[config.mk]
export PLATFORM = ihp-sg13g2
export DESIGN_NAME = execute_stage
export DESIGN_NICKNAME = d
export VERILOG_FILES = /design/src/rtl/execute_stage.sv
export SDC_FILE = /design/constraint.sdc
export NUM_CORES = 1
export LEC_CHECK = 0
export ABC_CLOCK_PERIOD_IN_PS = 3640
export BUFFER_PORTS_ARGS = -buffer_cell sg13g2_buf_2
export CAP_MARGIN = 15
export CELL_PAD_IN_SITES_DETAIL_PLACEMENT = 1
export CELL_PAD_IN_SITES_GLOBAL_PLACEMENT = 2
export CORE_ASPECT_RATIO = 1.4
export CORE_UTILIZATION = 39
export CTS_CLUSTER_DIAMETER = 30
export CTS_CLUSTER_SIZE = 5
export DETAILED_ROUTE_END_ITERATION = 7
export PLACE_DENSITY = 0.83
export SLEW_MARGIN = 20
export SYNTH_ARGS = -nofsm -noshare
export SYNTH_HDL_FRONTEND = slang
export SYNTH_SLANG_ARGS = --single-unit
export TNS_END_PERCENT = 20
[constraint.sdc]
create_clock -name clk -period 3.64 [get_ports clk]
set_clock_uncertainty 0.2 [all_clocks]
set_input_delay 0.182 -clock clk [delete_from_list [all_inputs] [get_ports clk]]
set_output_delay 0.182 -clock clk [all_outputs]
set_load 0.01 [all_outputs]
[src/rtl/execute_stage.sv]
// execute_stage: handshaked integer execute stage between register-read and
// memory/writeback.
//
// Single-cycle ALU operations land in the output registers on the accepting
// edge, so their latency is one cycle. MUL runs on an iterative shift-add unit
// for exactly XLEN cycles. While it runs, in_ready_o stays low.
//
// Ports:
//   clk, rst          clock; synchronous active-high reset
//   flush_i           drops the in-flight multiply and the output register
//   in_valid_i / in_ready_o    upstream handshake
//   opcode_i, rs1_i, rs2_i, imm_i, rd_i   operation and operands
//   out_valid_o / out_ready_i  downstream handshake
//   opcode_o, rd_o, alu_result_o, illegal_o   registered result
//   busy_o            multiplier active (FSM not IDLE)
module execute_stage #(
    parameter int XLEN  = 32,
    parameter int IMM_W = 20,
    parameter int OPC_W = 5,
    parameter int RD_W  = 5
) (
    input  logic             clk,
    input  logic             rst,
    input  logic             flush_i,
    input  logic             in_valid_i,
    output logic             in_ready_o,
    input  logic [OPC_W-1:0] opcode_i,
    input  logic [XLEN-1:0]  rs1_i,
    input  logic [XLEN-1:0]  rs2_i,
    input  logic [IMM_W-1:0] imm_i,
    input  logic [RD_W-1:0]  rd_i,
    output logic             out_valid_o,
    input  logic             out_ready_i,
    output logic [OPC_W-1:0] opcode_o,
    output logic [RD_W-1:0]  rd_o,
    output logic [XLEN-1:0]  alu_result_o,
    output logic             illegal_o,
    output logic             busy_o
);
    localparam int SH_W  = $clog2(XLEN);
    localparam int CNT_W = $clog2(XLEN);

    localparam logic [OPC_W-1:0] OP_ADDI = OPC_W'(0);
    localparam logic [OPC_W-1:0] OP_ADD  = OPC_W'(1);
    localparam logic [OPC_W-1:0] OP_SUB  = OPC_W'(2);
    localparam logic [OPC_W-1:0] OP_AND  = OPC_W'(3);
    localparam logic [OPC_W-1:0] OP_OR   = OPC_W'(4);
    localparam logic [OPC_W-1:0] OP_XOR  = OPC_W'(5);
    localparam logic [OPC_W-1:0] OP_SLL  = OPC_W'(6);
    localparam logic [OPC_W-1:0] OP_SRL  = OPC_W'(7);
    localparam logic [OPC_W-1:0] OP_SRA  = OPC_W'(8);
    localparam logic [OPC_W-1:0] OP_SLT  = OPC_W'(9);
    localparam logic [OPC_W-1:0] OP_SLTU = OPC_W'(10);
    localparam logic [OPC_W-1:0] OP_LUI  = OPC_W'(11);
    localparam logic [OPC_W-1:0] OP_MUL  = OPC_W'(12);

    typedef enum logic [1:0] {
        IDLE     = 2'd0,
        MUL_BUSY = 2'd1,
        MUL_HOLD = 2'd2
    } state_t;

    state_t           state_r, state_next_s;
    logic [XLEN-1:0]  mcand_r, mplier_r, acc_r;
    logic [CNT_W-1:0] cnt_r;
    logic [OPC_W-1:0] mul_opc_r;
    logic [RD_W-1:0]  mul_rd_r;

    logic             out_valid_r, illegal_r, busy_r;
    logic [OPC_W-1:0] opcode_r;
    logic [RD_W-1:0]  rd_r;
    logic [XLEN-1:0]  result_r;

    logic             out_free_s, accept_s, is_mul_s, last_step_s;
    logic             start_mul_s, step_mul_s, load_alu_s, load_mul_s, drop_out_s;
    logic             alu_ill_s;
    logic [XLEN-1:0]  imm_s, alu_res_s, acc_next_s, mul_val_s;
    logic [SH_W-1:0]  shamt_s;

    assign imm_s       = {{(XLEN-IMM_W){imm_i[IMM_W-1]}}, imm_i};
    assign shamt_s     = rs2_i[SH_W-1:0];
    assign out_free_s  = ~out_valid_r | out_ready_i;
    assign in_ready_o  = (state_r == IDLE) & ~flush_i & out_free_s;
    assign accept_s    = in_valid_i & in_ready_o;
    assign is_mul_s    = (opcode_i == OP_MUL);
    // One shift-add step. The final step's sum goes straight to the output.
    assign acc_next_s  = acc_r + (mplier_r[0] ? mcand_r : {XLEN{1'b0}});
    assign last_step_s = (cnt_r == CNT_W'(XLEN-1));

    // Single-cycle ALU result and illegal-opcode detection.
    always_comb begin
        alu_res_s = {XLEN{1'b0}};
        alu_ill_s = 1'b0;
        case (opcode_i)
            OP_ADDI: alu_res_s = rs1_i + imm_s;
            OP_ADD:  alu_res_s = rs1_i + rs2_i;
            OP_SUB:  alu_res_s = rs1_i - rs2_i;
            OP_AND:  alu_res_s = rs1_i & rs2_i;
            OP_OR:   alu_res_s = rs1_i | rs2_i;
            OP_XOR:  alu_res_s = rs1_i ^ rs2_i;
            OP_SLL:  alu_res_s = rs1_i << shamt_s;
            OP_SRL:  alu_res_s = rs1_i >> shamt_s;
            OP_SRA:  alu_res_s = XLEN'($signed(rs1_i) >>> shamt_s);
            OP_SLT:  alu_res_s = {{(XLEN-1){1'b0}}, ($signed(rs1_i) < $signed(rs2_i))};
            OP_SLTU: alu_res_s = {{(XLEN-1){1'b0}}, (rs1_i < rs2_i)};
            OP_LUI:  alu_res_s = {imm_i, {(XLEN-IMM_W){1'b0}}};
            OP_MUL:  alu_res_s = {XLEN{1'b0}};  // MUL result comes from the iterative unit
            default: begin
                alu_res_s = {XLEN{1'b0}};
                alu_ill_s = 1'b1;
            end
        endcase
    end

    // FSM next-state and datapath control.
    always_comb begin
        state_next_s = state_r;
        start_mul_s  = 1'b0;
        step_mul_s   = 1'b0;
        load_alu_s   = 1'b0;
        load_mul_s   = 1'b0;
        drop_out_s   = 1'b0;
        mul_val_s    = acc_r;
        case (state_r)
            IDLE: begin
                if (accept_s && is_mul_s) begin
                    // Accept implies the output is free, so any old result transfers now.
                    state_next_s = MUL_BUSY;
                    start_mul_s  = 1'b1;
                    drop_out_s   = 1'b1;
                end else if (accept_s) begin
                    load_alu_s = 1'b1;
                end else begin
                    drop_out_s = out_valid_r & out_ready_i;
                end
            end
            MUL_BUSY: begin
                step_mul_s = 1'b1;
                if (last_step_s && out_free_s) begin
                    state_next_s = IDLE;
                    load_mul_s   = 1'b1;
                    mul_val_s    = acc_next_s;
                end else if (last_step_s) begin
                    // The output is still stalled. acc_r keeps the finished product.
                    state_next_s = MUL_HOLD;
                end else begin
                    drop_out_s = out_valid_r & out_ready_i;
                end
            end
            MUL_HOLD: begin
                if (out_free_s) begin
                    state_next_s = IDLE;
                    load_mul_s   = 1'b1;
                    mul_val_s    = acc_r;
                end else begin
                    state_next_s = MUL_HOLD;
                end
            end
            default: state_next_s = IDLE;
        endcase
    end

    // FSM state register and busy flag. Flush sends the FSM back to IDLE.
    always_ff @(posedge clk) begin
        if (rst) begin
            state_r <= IDLE;
            busy_r  <= 1'b0;
        end else if (flush_i) begin
            state_r <= IDLE;
            busy_r  <= 1'b0;
        end else begin
            state_r <= state_next_s;
            busy_r  <= (state_next_s != IDLE);
        end
    end

    // Shift-add multiplier registers.
    always_ff @(posedge clk) begin
        if (rst) begin
            mcand_r   <= {XLEN{1'b0}};
            mplier_r  <= {XLEN{1'b0}};
            acc_r     <= {XLEN{1'b0}};
            cnt_r     <= {CNT_W{1'b0}};
            mul_opc_r <= {OPC_W{1'b0}};
            mul_rd_r  <= {RD_W{1'b0}};
        end else if (start_mul_s) begin
            mcand_r   <= rs1_i;
            mplier_r  <= rs2_i;
            acc_r     <= {XLEN{1'b0}};
            cnt_r     <= {CNT_W{1'b0}};
            mul_opc_r <= opcode_i;
            mul_rd_r  <= rd_i;
        end else if (step_mul_s && !flush_i) begin
            acc_r    <= acc_next_s;
            mcand_r  <= mcand_r << 1;
            mplier_r <= mplier_r >> 1;
            cnt_r    <= cnt_r + CNT_W'(1);
        end
    end

    // Output result register. Outputs are held while a stalled result waits.
    always_ff @(posedge clk) begin
        if (rst) begin
            out_valid_r <= 1'b0;
            illegal_r   <= 1'b0;
            opcode_r    <= {OPC_W{1'b0}};
            rd_r        <= {RD_W{1'b0}};
            result_r    <= {XLEN{1'b0}};
        end else if (flush_i) begin
            out_valid_r <= 1'b0;
            illegal_r   <= 1'b0;
        end else if (load_alu_s) begin
            out_valid_r <= 1'b1;
            illegal_r   <= alu_ill_s;
            opcode_r    <= opcode_i;
            rd_r        <= rd_i;
            result_r    <= alu_res_s;
        end else if (load_mul_s) begin
            out_valid_r <= 1'b1;
            illegal_r   <= 1'b0;
            opcode_r    <= mul_opc_r;
            rd_r        <= mul_rd_r;
            result_r    <= mul_val_s;
        end else if (drop_out_s) begin
            out_valid_r <= 1'b0;
            illegal_r   <= 1'b0;
        end
    end

    assign out_valid_o  = out_valid_r;
    assign illegal_o    = illegal_r;
    assign opcode_o     = opcode_r;
    assign rd_o         = rd_r;
    assign alu_result_o = result_r;
    assign busy_o       = busy_r;

endmodule

==> metrics.md, run 1 <==
| Metric | Value |
|---|---|
| Root Buffer | buf_16 |
| # diodes | 0 |
| Worst vdd ir | around 0.0049 V |
| DR vias | around 23,000 |
| Drt first pass iters | 5 |
| Post-place setup slack | between 30 and 40 ps |
| Yosys cell types | 39 |
| Dominant cell type by area after synthesis | dfrbpq_1 |
| DRT Metal2 WL | 59.42 mm |
| Max-fanout violation count | 1 |
| Routing usage on Metal3 | 0.1924 |
| Synth Warn # | 1 |
| WS Path Type | reg -> reg |
| Placed inst area | approximately 0.036 sq mm |
| Crit path max fanout | 8 |
| Fmax | ~0.29 GHz |
| Most Crowded Layer GR | Metal2 |
| Worst Path Required | approximately 3600 ps |
| Crit path launch type | register |
| Largest net degree at the start of global routing | 17 |
| Net count reported at finish | roughly 3,400 |
| Area grow syn2layout | 13.53% |
| Die X | 285.9 microns |
| Metal4 WL | 11.41 mm |
| Seq/Total Area, Yosys | 0.2253 |
| Port Buf Inserts | roughly 140 |
| Worst Tran Pin Value | approximately 600 ps |
| Unrepaired setup endpoints after global routing | yes |
| Share of layout cells above drive strength 1 | 0.07397 |
| Final RePlAce weighted congestion | just over 0.6 |
| Core region area | roughly 0.087 sq mm |
| Commonest non-fill, non-tap cell in the layout | nor2_1 |
| Initial Util | 0.3943 |
| FP Rows | 92 |
| Final Cycle Share | 0.9582 |
| WHS Endpoint | mplier_r[17]$_SDFFE_PP0P_ |
| Filler Cell Count | ~6,700 |
| Drt drc | 0 |
| PD cells | around 160 mW/mm^2 |
| Initial antenna violation count | 0 |
| Worst-Skew Late Latency | roughly 300 ps |
| Via density | 6.934 |
| Cell area after layout | a little under 0.04 sq mm |
| Die area | approximately 0.11 sq mm |
| Post-Route Setup TNS | 0 ps |
| Metal3 Routed Length | between 40 and 50 mm |
| Slew Limit Headroom | 0.7608 |
| FF-to-FF Start | mplier_r[0]$_SDFFE_PP0P_ |
| Dpl hpwl | about 99 mm |
| Worst EP arrival | 3460 ps |
| Metal4 Track Usage GR | 0.01995 |
| H-tree depth | 5 |
| Tmin final | 3488 ps |
| Slew Viols, Final | 0 |
| Die Ht | ~390 microns |
| Status | complete, but fails checks |
| LEAKAGE | 2843 nW |
| Worst hold slack | ~21 ps |
| I/O pins | ~150 |
| Remaining Overflow, GRT | 0 |
| Mapped Cells | 2,944 |
| First-pass GRT wire length | 170.8 mm |
| Clock buffer depth | 3 |
| CTS tree | built |
| GRT Resource Usage Total | 0.1364 |
| Synthesis-stage register bit count | 158 |
| Failing checks | max-fanout violations |
| Worst R2R Path Depth | 22 |
| Final core utilization | 0.4477 |
| Crit end category | register |
| N_taps | 0 |
| Clock sinks | about 160 |
| Synth Area per Inst | 11.67 sq um |
| Cell Area, Synth | approximately 0.034 sq mm |
| Setup WS post-layout | about 150 ps |
| Detailed Route WL | 118.3 mm |
| Top post-synthesis cells by area | dfrbpq_1 23%, a21oi_1 9.1%, nor2_1 8.0% |
| Worst hold path depth | 3 |
| Area fraction of the dominant cell type after synthesis | 0.2253 |
| Highest-count cells in the layout ignoring fill and taps | 379 x nor2_1, 374 x nand2_1, 341 x a21oi_1 |
| Worst Hold Class | in -> reg |
| Metal2 GRT Util | 0.3498 |
| Antenna viol nets, final | 0 |
| Routed wire per std cell | roughly 36 microns |
| Number of DRC markers in iteration 0 | 1,945 |
| R2R Path End | alu_result_o[29]$_SDFFE_PP0P_ |
| Number of CTS-inserted buffers | 49 |
| Clock-pin slew on the worst setup and hold paths | approximately 20 ps |
| Hold Crit Start | rst |
| Setup Viol. Count Final | 0 |
| Vias in the first global route | 21,830 |
| Reg2reg setup slack | roughly 150 ps |
| Hold Fails Final Rpt | 0 |
| Maxcap violations | 0 |
==> synth_stat cells <==
cell      number
nand3_1       68
nand4_1       40
nor4_1        12
nand3b_1      12
mux4_1         3
a21oi_1      344
o21ai_1      260
buf_4         19
dfrbpq_1     158
inv_4          1
a21oi_2        2
mux2_1       119
and3_1        19
or2_1         31
nand2_2        1
buf_8          8
a22oi_1      110
tiehi          1
nand2b_2       3
nor2_1       381
and2_1        59
nor3_1        64
nand2_1      378
or4_1          1
a221oi_1      79
nand2b_1      44
inv_1         80
nor3_2         2
xor2_1        39
buf_2         39
a21o_1        47
or3_1         14
buf_1        314
xnor2_1      142
and4_1         2
nor4_2         2
buf_16         2
inv_2          3
nor2b_1       41
==> how the worst max path moves through the flow <==
stage | startpoint | to | slack (ps) | cells after the start
2_1_floorplan | opcode_i[2] | alu_result_o[22]$_SDFFE_PP0P_ | 580 | 24
3_3_place_gp | opcode_i[0] | alu_result_o[24]$_SDFFE_PP0P_ | 130 | 20
3_5_place_dp | mplier_r[0]$_SDFFE_PP0P_ | alu_result_o[29]$_SDFFE_PP0P_ | 30 | 20
4_1_cts | mplier_r[0]$_SDFFE_PP0P_ | alu_result_o[29]$_SDFFE_PP0P_ | 20 | 20
5_1_grt | mplier_r[0]$_SDFFE_PP0P_ | alu_result_o[20]$_SDFFE_PP0P_ | -170 | 33
6_report | mplier_r[0]$_SDFFE_PP0P_ | alu_result_o[29]$_SDFFE_PP0P_ | 150 | 22
==> per-stage QoR <==
step | std cells | power (W)
2_1_floorplan | 3101 | 0.003081
3_5_place_dp | 3166 | 0.003386
4_1_cts | 3251 | 0.006107
3_3_place_gp | 3166 | 0.003366
6_report | 3285 | 0.006120
5_1_grt | 3285 | 0.006303
==> registers in the layout, summed over array words and instances, names as in the netlist <==
name and count:
mul_rd_r 5, rd_o 5, alu_result_o 32, cnt_r 5, state_r 2, busy_o 1, illegal_o 1, acc_r 32
mul_opc_r 5, opcode_o 5, out_valid_o 1, mplier_r 32, mcand_r 32
==> area by class of cell <==
type,count,area (sq um),area share
clock buffers,49,2223,0.05698
clock inverters,2,10.89,0.0002791
inverters,84,468.1,0.01200
multi-input cells,2319,23050,0.5908
flip-flops and latches,158,7744,0.1985
tie cells,158,1147,0.02940
repair buffers,515,4369,0.1120
==> where the power goes <==
group / total, W / internal [W] / switching, W
logic: 0.00105 / 0.000380 / 0.000666
clock network: 0.00270 / 0.00195 / 0.000743
registers: 0.00238 / 0.00237 / 0.00000672
==> worst max-delay path: stages, from the launching register on <==
cell,delay [ps]
dfrbpq_2,220
buf_2,140
buf_1,110
nand4_1,50
nand3_1,170
a221oi_1,200
buf_2,130
nor4_2,40
a221oi_1,100
buf_2,130
or2_1,100
a21oi_1,120
or3_1,190
buf_1,80
o21ai_1,120
nand4_1,230
a22oi_1,120
and4_1,220
o21ai_1,140
xor2_1,180
and3_1,170
o21ai_1,90
a21o_1,120
==> routing by layer <==
| metal | up-vias | share of wire |
|---|---|---|
| Metal3 | 1159 | 0.40 |
| Metal2 | 10920 | 0.50 |
| Metal4 | 28 | 0.096 |
| Metal1 | 10670 | - |
| Metal5 | - | 0.0023 |
==> cells by family (layout without fill, tap and decap cells) <==
family	count (synthesis)	count (layout)	synth area share
AOI/OAI and AO/OA	842	842	0.2458
and+or+nand+nor	1174	1174	0.2796
DFF	158	158	0.2253
xor gates and xnor gates	181	181	0.07647
buffers and inverters	466	650	0.1064
other	1	158	0.0002113
muxes	122	122	0.06617
==> timing repair <==
action	4_1_cts	5_1_grt
resized for setup	1	27
hold buffers	33	0
endpoints found under the setup margin	1	16
hold endpoints to repair	39	0
pin swaps	0	25
setup buffers	1	34
No activity file was read; power rests on OpenSTA's default activity.
==> inputs of run 2 (changes only) <==
--- a/config.mk
+++ b/config.mk
@@ -15,7 +15,9 @@
 export CTS_CLUSTER_DIAMETER = 30
 export CTS_CLUSTER_SIZE = 5
 export DETAILED_ROUTE_END_ITERATION = 7
+export HOLD_SLACK_MARGIN = 0.03
 export PLACE_DENSITY = 0.83
+export SETUP_SLACK_MARGIN = 0.4
 export SLEW_MARGIN = 20
 export SYNTH_ARGS = -nofsm -noshare
 export SYNTH_HDL_FRONTEND = slang
==> metrics.md, run 2 (synthesized netlist as in run 1, its figures left out) <==
| Metric | Value |
|---|---|
| Clock share of power | 0.441 (about the same) |
| Reg2reg setup slack | 260 ps (+110 ps) |
| Dpl hpwl | 98.52 mm (unchanged) |
| Crit path max fanout | 7 (-1) |
| First-pass GRT wire length | 172.3 mm (+0.90%) |
| Crit path cell chain | buf_4, nor2_1, a21o_1, nand3_1, a221oi_1, buf_1, nor2_1, nor2_2, a221oi_1, o21ai_1, a21oi_1, o21ai_1, nand4_1, buf_1, buf_1, buf_1, buf_1, nand2_1, nand3_1, nor2_1, xnor2_1, a221oi_1, a21oi_1, nor2_1 |
| WS Path Type | reg -> reg |
| Commonest non-fill, non-tap cell in the layout | nor2_1 |
| DR vias | 22,700 (-0.36%) |
| Hold Fails Final Rpt | 0 (unchanged) |
| Antenna viol nets, final | 0 (unchanged) |
| Via density | 6.890 (-0.63%) |
| Share of layout cells above drive strength 1 | 0.07650 (+0.002530) |
| GRT Resource Usage Total | 0.1377 (+0.001316) |
| Net count reported at finish | 3,393 (+0.27%) |
| Setup Viol. Count Final | 0 (unchanged) |
| Placed inst area | 0.03582 sq mm (unchanged) |
| Reg power frac | 0.389 (about the same) |
| H-tree depth | 5 (unchanged) |
| Inst Count DP | 3,166 (unchanged) |
| Crit end category | register |
| LEAKAGE | 2838 nW (-0.19%) |
| Drt drc | 0 (unchanged) |
| Port Buf Inserts | 144 (unchanged) |
| Initial Util | 0.3943 (unchanged) |
| Max stage delay on crit path | 230 ps (about the same) |
| Clock sinks | 158 (unchanged) |
| Vias in the first global route | 22,000 (+0.76%) |
| Root Buffer | buf_16 |
| DRT Metal2 WL | 59.77 mm (+0.60%) |
| CTS tree | built |
| Area grow syn2layout | 13.92% |
| Post-route total power | 0.006120 W (about the same) |
| Max-fanout violation count | 1 (unchanged) |
| Pint | 0.004701 W (about the same) |
| Crit path launch type | register |
| Final RePlAce weighted congestion | 0.6088 (unchanged) |
| Die Ht | 386.2 microns (unchanged) |
| Net Sw Power | 0.001416 W (about the same) |
| PD cells | 156.3 mW/mm^2 (-0.34%) |
| Initial antenna violation count | 0 (unchanged) |
| Worst Path Required | 3610 ps (about the same) |
| Detailed Route WL | 118.5 mm (+0.21%) |
| Maxcap violations | 0 (unchanged) |
| Routed wire per std cell | 35.97 microns (about the same) |
| Status | complete, but fails checks |
| Slew Viols, Final | 0 (unchanged) |
| Core region area | 0.08713 sq mm (unchanged) |
| Combinational power share | 0.171 (about the same) |
| Unrepaired setup endpoints after global routing | yes |
| Final Non-Filler Cells | 3,294 (+0.27%) |
| Largest net degree at the start of global routing | 17 (unchanged) |
| Clock buffer depth | 3 (unchanged) |
| Metal4 WL | 11.42 mm (about the same) |
| Number of DRC markers in iteration 0 | 1,909 (-1.9%) |
| Worst-Skew Late Latency | 300 ps (about the same) |
| Number of CTS-inserted buffers | 49 (unchanged) |
| I/O pins | 145 (unchanged) |
| # diodes | 0 (unchanged) |
| Cell area after layout | 0.03914 sq mm (+0.34%) |
| Worst Hold Class | in -> reg |
| Fmax | 0.2962 GHz (+3.3%) |
| Worst Tran Pin Value | 600.9 ps (+1.160 ps) |
| Highest-count cells in the layout ignoring fill and taps | 380 x nor2_1, 374 x nand2_1, 340 x a21oi_1 |
| Filler Cell Count | 6,633 (-0.32%) |
| Worst EP arrival | 3340 ps (-120 ps) |
| Crit path max-delay cell type | a221oi_1 |
| Remaining Overflow, GRT | 0 (unchanged) |
| Metal3 Routed Length | 47.12 mm (about the same) |
| Failing checks | max-fanout violations |
| Die X | 285.9 microns (unchanged) |
| Slew Limit Headroom | 0.7603 (about the same) |
| Final Cycle Share | 0.9274 (-0.03075) |
| CP Buf/Inv Count | 6 (+1) |
| Worst vdd ir | 0.005786 V (+18%) |
| Final core utilization | 0.4492 (+0.001520) |
| FP Rows | 92 (unchanged) |
| Delay-heaviest family, CP | compound AO/OA/AOI/OAI gates |
| Die area | 0.1104 sq mm (unchanged) |
| Tmin final | 3376 ps (-111.9 ps) |
| Post-Route Setup TNS | 0 ps (unchanged) |
| Drt first pass iters | 5 (unchanged) |
| Worst path most repeated cell | buf_1 |
| Clock-pin slew on the worst setup and hold paths | 20 ps (about the same) |
| Switching Share | 0.2314 (about the same) |
| N_taps | 0 (unchanged) |
[run 2: cell types whose count changed in the layout (fill, tap and decap cells not counted), sizes merged]
cell         before  now
buf             531  537
dlygate4sd3      33   36
[run 2: timing repair]
action,4_1_cts,5_1_grt
gates resized for setup,33,8
hold buffers,36,0
endpoints found under the setup margin,13,19
endpoints found under the hold margin,44,0
pin swaps,32,15
setup buffers,34,7
[run 2: per-layer routing]
metal | vias up | share of wire | global-route usage
Metal4 | 29 | 0.096 | 0.02114
Metal3 | 1150 | 0.40 | 0.1932
Metal1 | 10690 | - | -
Metal2 | 10830 | 0.50 | 0.3535
Metal5 | - | 0.0016 | 0
[run 2: path summary, 6_finish.rpt]
path,from,endpoint,depth (start not counted)
worst max-delay path,acc_r[14]$_SDFFE_PP0P_,alu_result_o[25]$_SDFFE_PP0P_,24
worst min-delay path,rs2_i[17],mplier_r[17]$_SDFFE_PP0P_,3
worst max register to register,acc_r[14]$_SDFFE_PP0P_,alu_result_o[25]$_SDFFE_PP0P_,24
worst min register to register,mul_opc_r[1]$_SDFFE_PP0P_,mul_opc_r[1]$_SDFFE_PP0P_,1
[run 2: cell type report]
type	count	area [sq um]	area share
Clock buffer	49	2223	0.05678
Clock inverter	2	10.89	0.0002781
Inverter	84	469.9	0.01201
Multi-Input combinational cell	2319	23040	0.5887
Sequential cell	158	7757	0.1982
Tie cell	158	1147	0.02930
Timing Repair Buffer	524	4492	0.1148
[run 2: power by group through the flow]
stage	registers (W)	clock network (W)	logic, W
5_1_grt	0.00238	0.00279	0.00113
3_3_place_gp	0.00239	0	0.000972
4_1_cts	0.00238	0.00271	0.00102
3_5_place_dp	0.00239	0	0.000992
2_1_floorplan	0.00239	0	0.000688
6_report	0.00238	0.00270	0.00104
[run 2: per-stage QoR]
step | hold slack [ps] | worst slack, ps
final | 49.82 | 264.2
after global routing | 54.16 | 45.21
after CTS | 33.69 | 402.2
after detailed placement | 67.31 | 30.79
after global placement | 65.72 | 125.4
after floorplan | 54.53 | 579.8
[run 2: worst min-delay path, cell delays in order]
cell,delay [ps]
buf_2,130
a22oi_1,120
a21oi_1,70
==> inputs of run 3 (changes only) <==
==> constraint.sdc (replaced) <==
create_clock -name clk -period 3.64 [get_ports clk]
set_clock_uncertainty 0.2 [all_clocks]
set_input_delay 0.728 -clock clk [delete_from_list [all_inputs] [get_ports clk]]
set_output_delay 0.728 -clock clk [all_outputs]
set_load 0.01 [all_outputs]
==> metrics.md, run 3 (synthesized netlist as in run 1, its figures left out) <==
| Metric | Value |
|---|---|
| Die area | 0.1104 sq mm (unchanged) |
| Max stage delay on crit path | 240 ps (about the same) |
| Die X | 285.9 microns (unchanged) |
| Area grow syn2layout | 17.16% |
| Commonest non-fill, non-tap cell in the layout | buf_1 |
| Crit path max fanout | 5 (-2) |
| Clock-pin slew on the worst setup and hold paths | 20 ps (about the same) |
| Core region area | 0.08713 sq mm (unchanged) |
| Top Metal Used | Metal5 |
| Highest-count cells in the layout ignoring fill and taps | 468 x buf_1, 378 x nor2_1, 372 x nand2_1 |
| Via density | 6.773 (-1.7%) |
| First-pass GRT wire length | 175.3 mm (+1.7%) |
| Switching Share | 0.2363 (+0.004899) |
| Final Cycle Share | 0.9937 (+0.06626) |
| Delay-heaviest family, CP | compound AO/OA/AOI/OAI gates |
| GRT Resource Usage Total | 0.1397 (+0.001995) |
| # diodes | 0 (unchanged) |
| Clock share of power | 0.436 (-0.005) |
| Post-route total power | 0.006223 W (+1.7%) |
| Post-Route Setup TNS | 0 ps (unchanged) |
| LEAKAGE | 2751 nW (-3.1%) |
| Worst path most repeated cell | a221oi_1 |
| Maxcap violations | 0 (unchanged) |
| Clock buffer depth | 3 (unchanged) |
| Drt drc | 0 (unchanged) |
| Number of CTS-inserted buffers | 49 (unchanged) |
| H-tree depth | 5 (unchanged) |
| Clock sinks | 158 (unchanged) |
| PD cells | 154.6 mW/mm^2 (-1.1%) |
| Max-fanout violation count | 1 (unchanged) |
| Detailed Route WL | 120.1 mm (+1.4%) |
| Initial antenna violation count | 0 (unchanged) |
| DRT Metal2 WL | 61.22 mm (+2.4%) |
| Worst Tran Pin Value | 562.7 ps (-38.19 ps) |
| Root Buffer | buf_16 |
| Die Ht | 386.2 microns (unchanged) |
| Net count reported at finish | 3,539 (+4.3%) |
| Crit path cell chain | buf_16, nand2b_2, a221oi_1, or3_1, nand4_1, a221oi_1, a221oi_1, buf_8, o21ai_1, nand3_1, nand4_1, a22oi_1, nand3b_1, a221oi_1, o21ai_1, o21ai_1, buf_1, a21oi_1, nor3_1, o21ai_1, a221oi_1 |
| Worst Path Required | 3620 ps (about the same) |
| Crit path max-delay cell type | a221oi_1 |
| DR vias | 23,300 (+2.7%) |
| WS Path Type | in -> reg |
| Remaining Overflow, GRT | 0 (unchanged) |
| Pint | 0.004750 W (+1.0%) |
| Worst-Skew Late Latency | 320 ps (+20 ps) |
| Filler Cell Count | 6,732 (+1.5%) |
| Share of layout cells above drive strength 1 | 0.08721 (+0.01071) |
| Crit end category | register |
| CTS tree | built |
| Port Buf Inserts | 144 (unchanged) |
| CP Buf/Inv Count | 3 (-3) |
| Antenna viol nets, final | 0 (unchanged) |
| Status | complete, but fails checks |
| Seq. cell area | 0.007742 sq mm (-0.19%) |
| Fmax | 0.2765 GHz (-6.7%) |
| Worst EP arrival | 3600 ps (+260 ps) |
| Combinational power share | 0.182 (+0.011) |
| Net Sw Power | 0.001470 W (+3.8%) |
| I/O pins | 145 (unchanged) |
| Largest net degree at the start of global routing | 17 (unchanged) |
| N_taps | 0 (unchanged) |
| Tmin final | 3617 ps (+241.2 ps) |
| FP Rows | 92 (unchanged) |
| Initial Util | 0.3943 (unchanged) |
| Worst vdd ir | 0.004633 V (-20%) |
| Slew Viols, Final | 0 (unchanged) |
| Setup Viol. Count Final | 0 (unchanged) |
| Vias in the first global route | 22,530 (+2.4%) |
| Metal4 WL | 11.04 mm (-3.3%) |
| Reg power frac | 0.382 (-0.007) |
| Drt first pass iters | 5 (unchanged) |
| Unrepaired setup endpoints after global routing | yes |
| Hold Fails Final Rpt | 0 (unchanged) |
| Worst Hold Class | reg -> reg |
| Routed wire per std cell | 34.93 microns (-2.9%) |
| Dpl hpwl | 100.2 mm (+1.7%) |
| Number of DRC markers in iteration 0 | 1,854 (-2.9%) |
| Failing checks | max-fanout violations |
| Slew Limit Headroom | 0.7756 (+0.01523) |
| Multi-input gate area | 0.02314 sq mm (+0.44%) |
| Final RePlAce weighted congestion | 0.5985 (-1.7%) |
| Metal3 Routed Length | 47.74 mm (+1.3%) |
| Crit path launch type | input pin |
-- run 3: cell count changes in the layout (fill, tap and decap cells not counted), sizes merged --
cell / previous run / this run
buf: 537 / 718
dlygate4sd3: 36 / 1
-- run 3: worst paths after layout --
check / start / end / slack, ps / depth (start not counted)
worst max-delay path: rs1_i[0] / alu_result_o[30]$_SDFFE_PP0P_ / 20 / 21
worst min register to register: mul_opc_r[4]$_SDFFE_PP0P_ / mul_opc_r[4]$_SDFFE_PP0P_ / 70 / 1
worst min-delay path: mul_opc_r[4]$_SDFFE_PP0P_ / mul_opc_r[4]$_SDFFE_PP0P_ / 70 / 1
worst max register to register: mplier_r[0]$_SDFFE_PP0P_ / alu_result_o[29]$_SDFFE_PP0P_ / 170 / 20
-- run 3: area by class of cell --
| cell class | instances | area share |
|---|---|---|
| inverters | 84 | 0.01163 |
| multi-input cells | 2319 | 0.5749 |
| clock buffers | 49 | 0.05521 |
| clock inverters | 2 | 0.0002704 |
| tie cells | 158 | 0.02849 |
| flip-flops and latches | 158 | 0.1923 |
| repair buffers | 670 | 0.1372 |
-- run 3: what timing repair did --
action                     CTS  global route
hold endpoints to repair     0             1
hold buffers                 0             1
setup endpoints to repair   19            35
resized for setup           35            35
pin swaps                   49            49
setup buffers               53            19
-- run 3: stage by stage --
step	utilization	hold WS (ps)	worst slack (ps)	cells	area [sq um]
after floorplan	-	54.53	162.3	3101	35600
final	0.4620	73.24	23.00	3440	40260
after CTS	0.4579	32.20	263.5	3420	39900
after global routing	0.4620	83.32	-22.33	3440	40260
after global placement	0.4251	65.88	-91.83	3316	37040
after detailed placement	0.4251	67.26	-255.8	3316	37040
-- run 3: power groups by stage --
| stage | sequential [W] | combinational (W) | clock [W] |
|---|---|---|---|
| after floorplan | 0.00239 | 0.000694 | 0 |
| after global placement | 0.00239 | 0.00102 | 0 |
| after detailed placement | 0.00239 | 0.00105 | 0 |
| after CTS | 0.00238 | 0.00108 | 0.00273 |
| after global routing | 0.00238 | 0.00122 | 0.00283 |
| final | 0.00238 | 0.00113 | 0.00271 |
-- run 3: metal layers --
layer | GRT usage | vias up
Metal5 | 0 | -
Metal3 | 0.1956 | 1168
Metal4 | 0.01972 | 17
Metal2 | 0.3608 | 11120
Metal1 | - | 11000
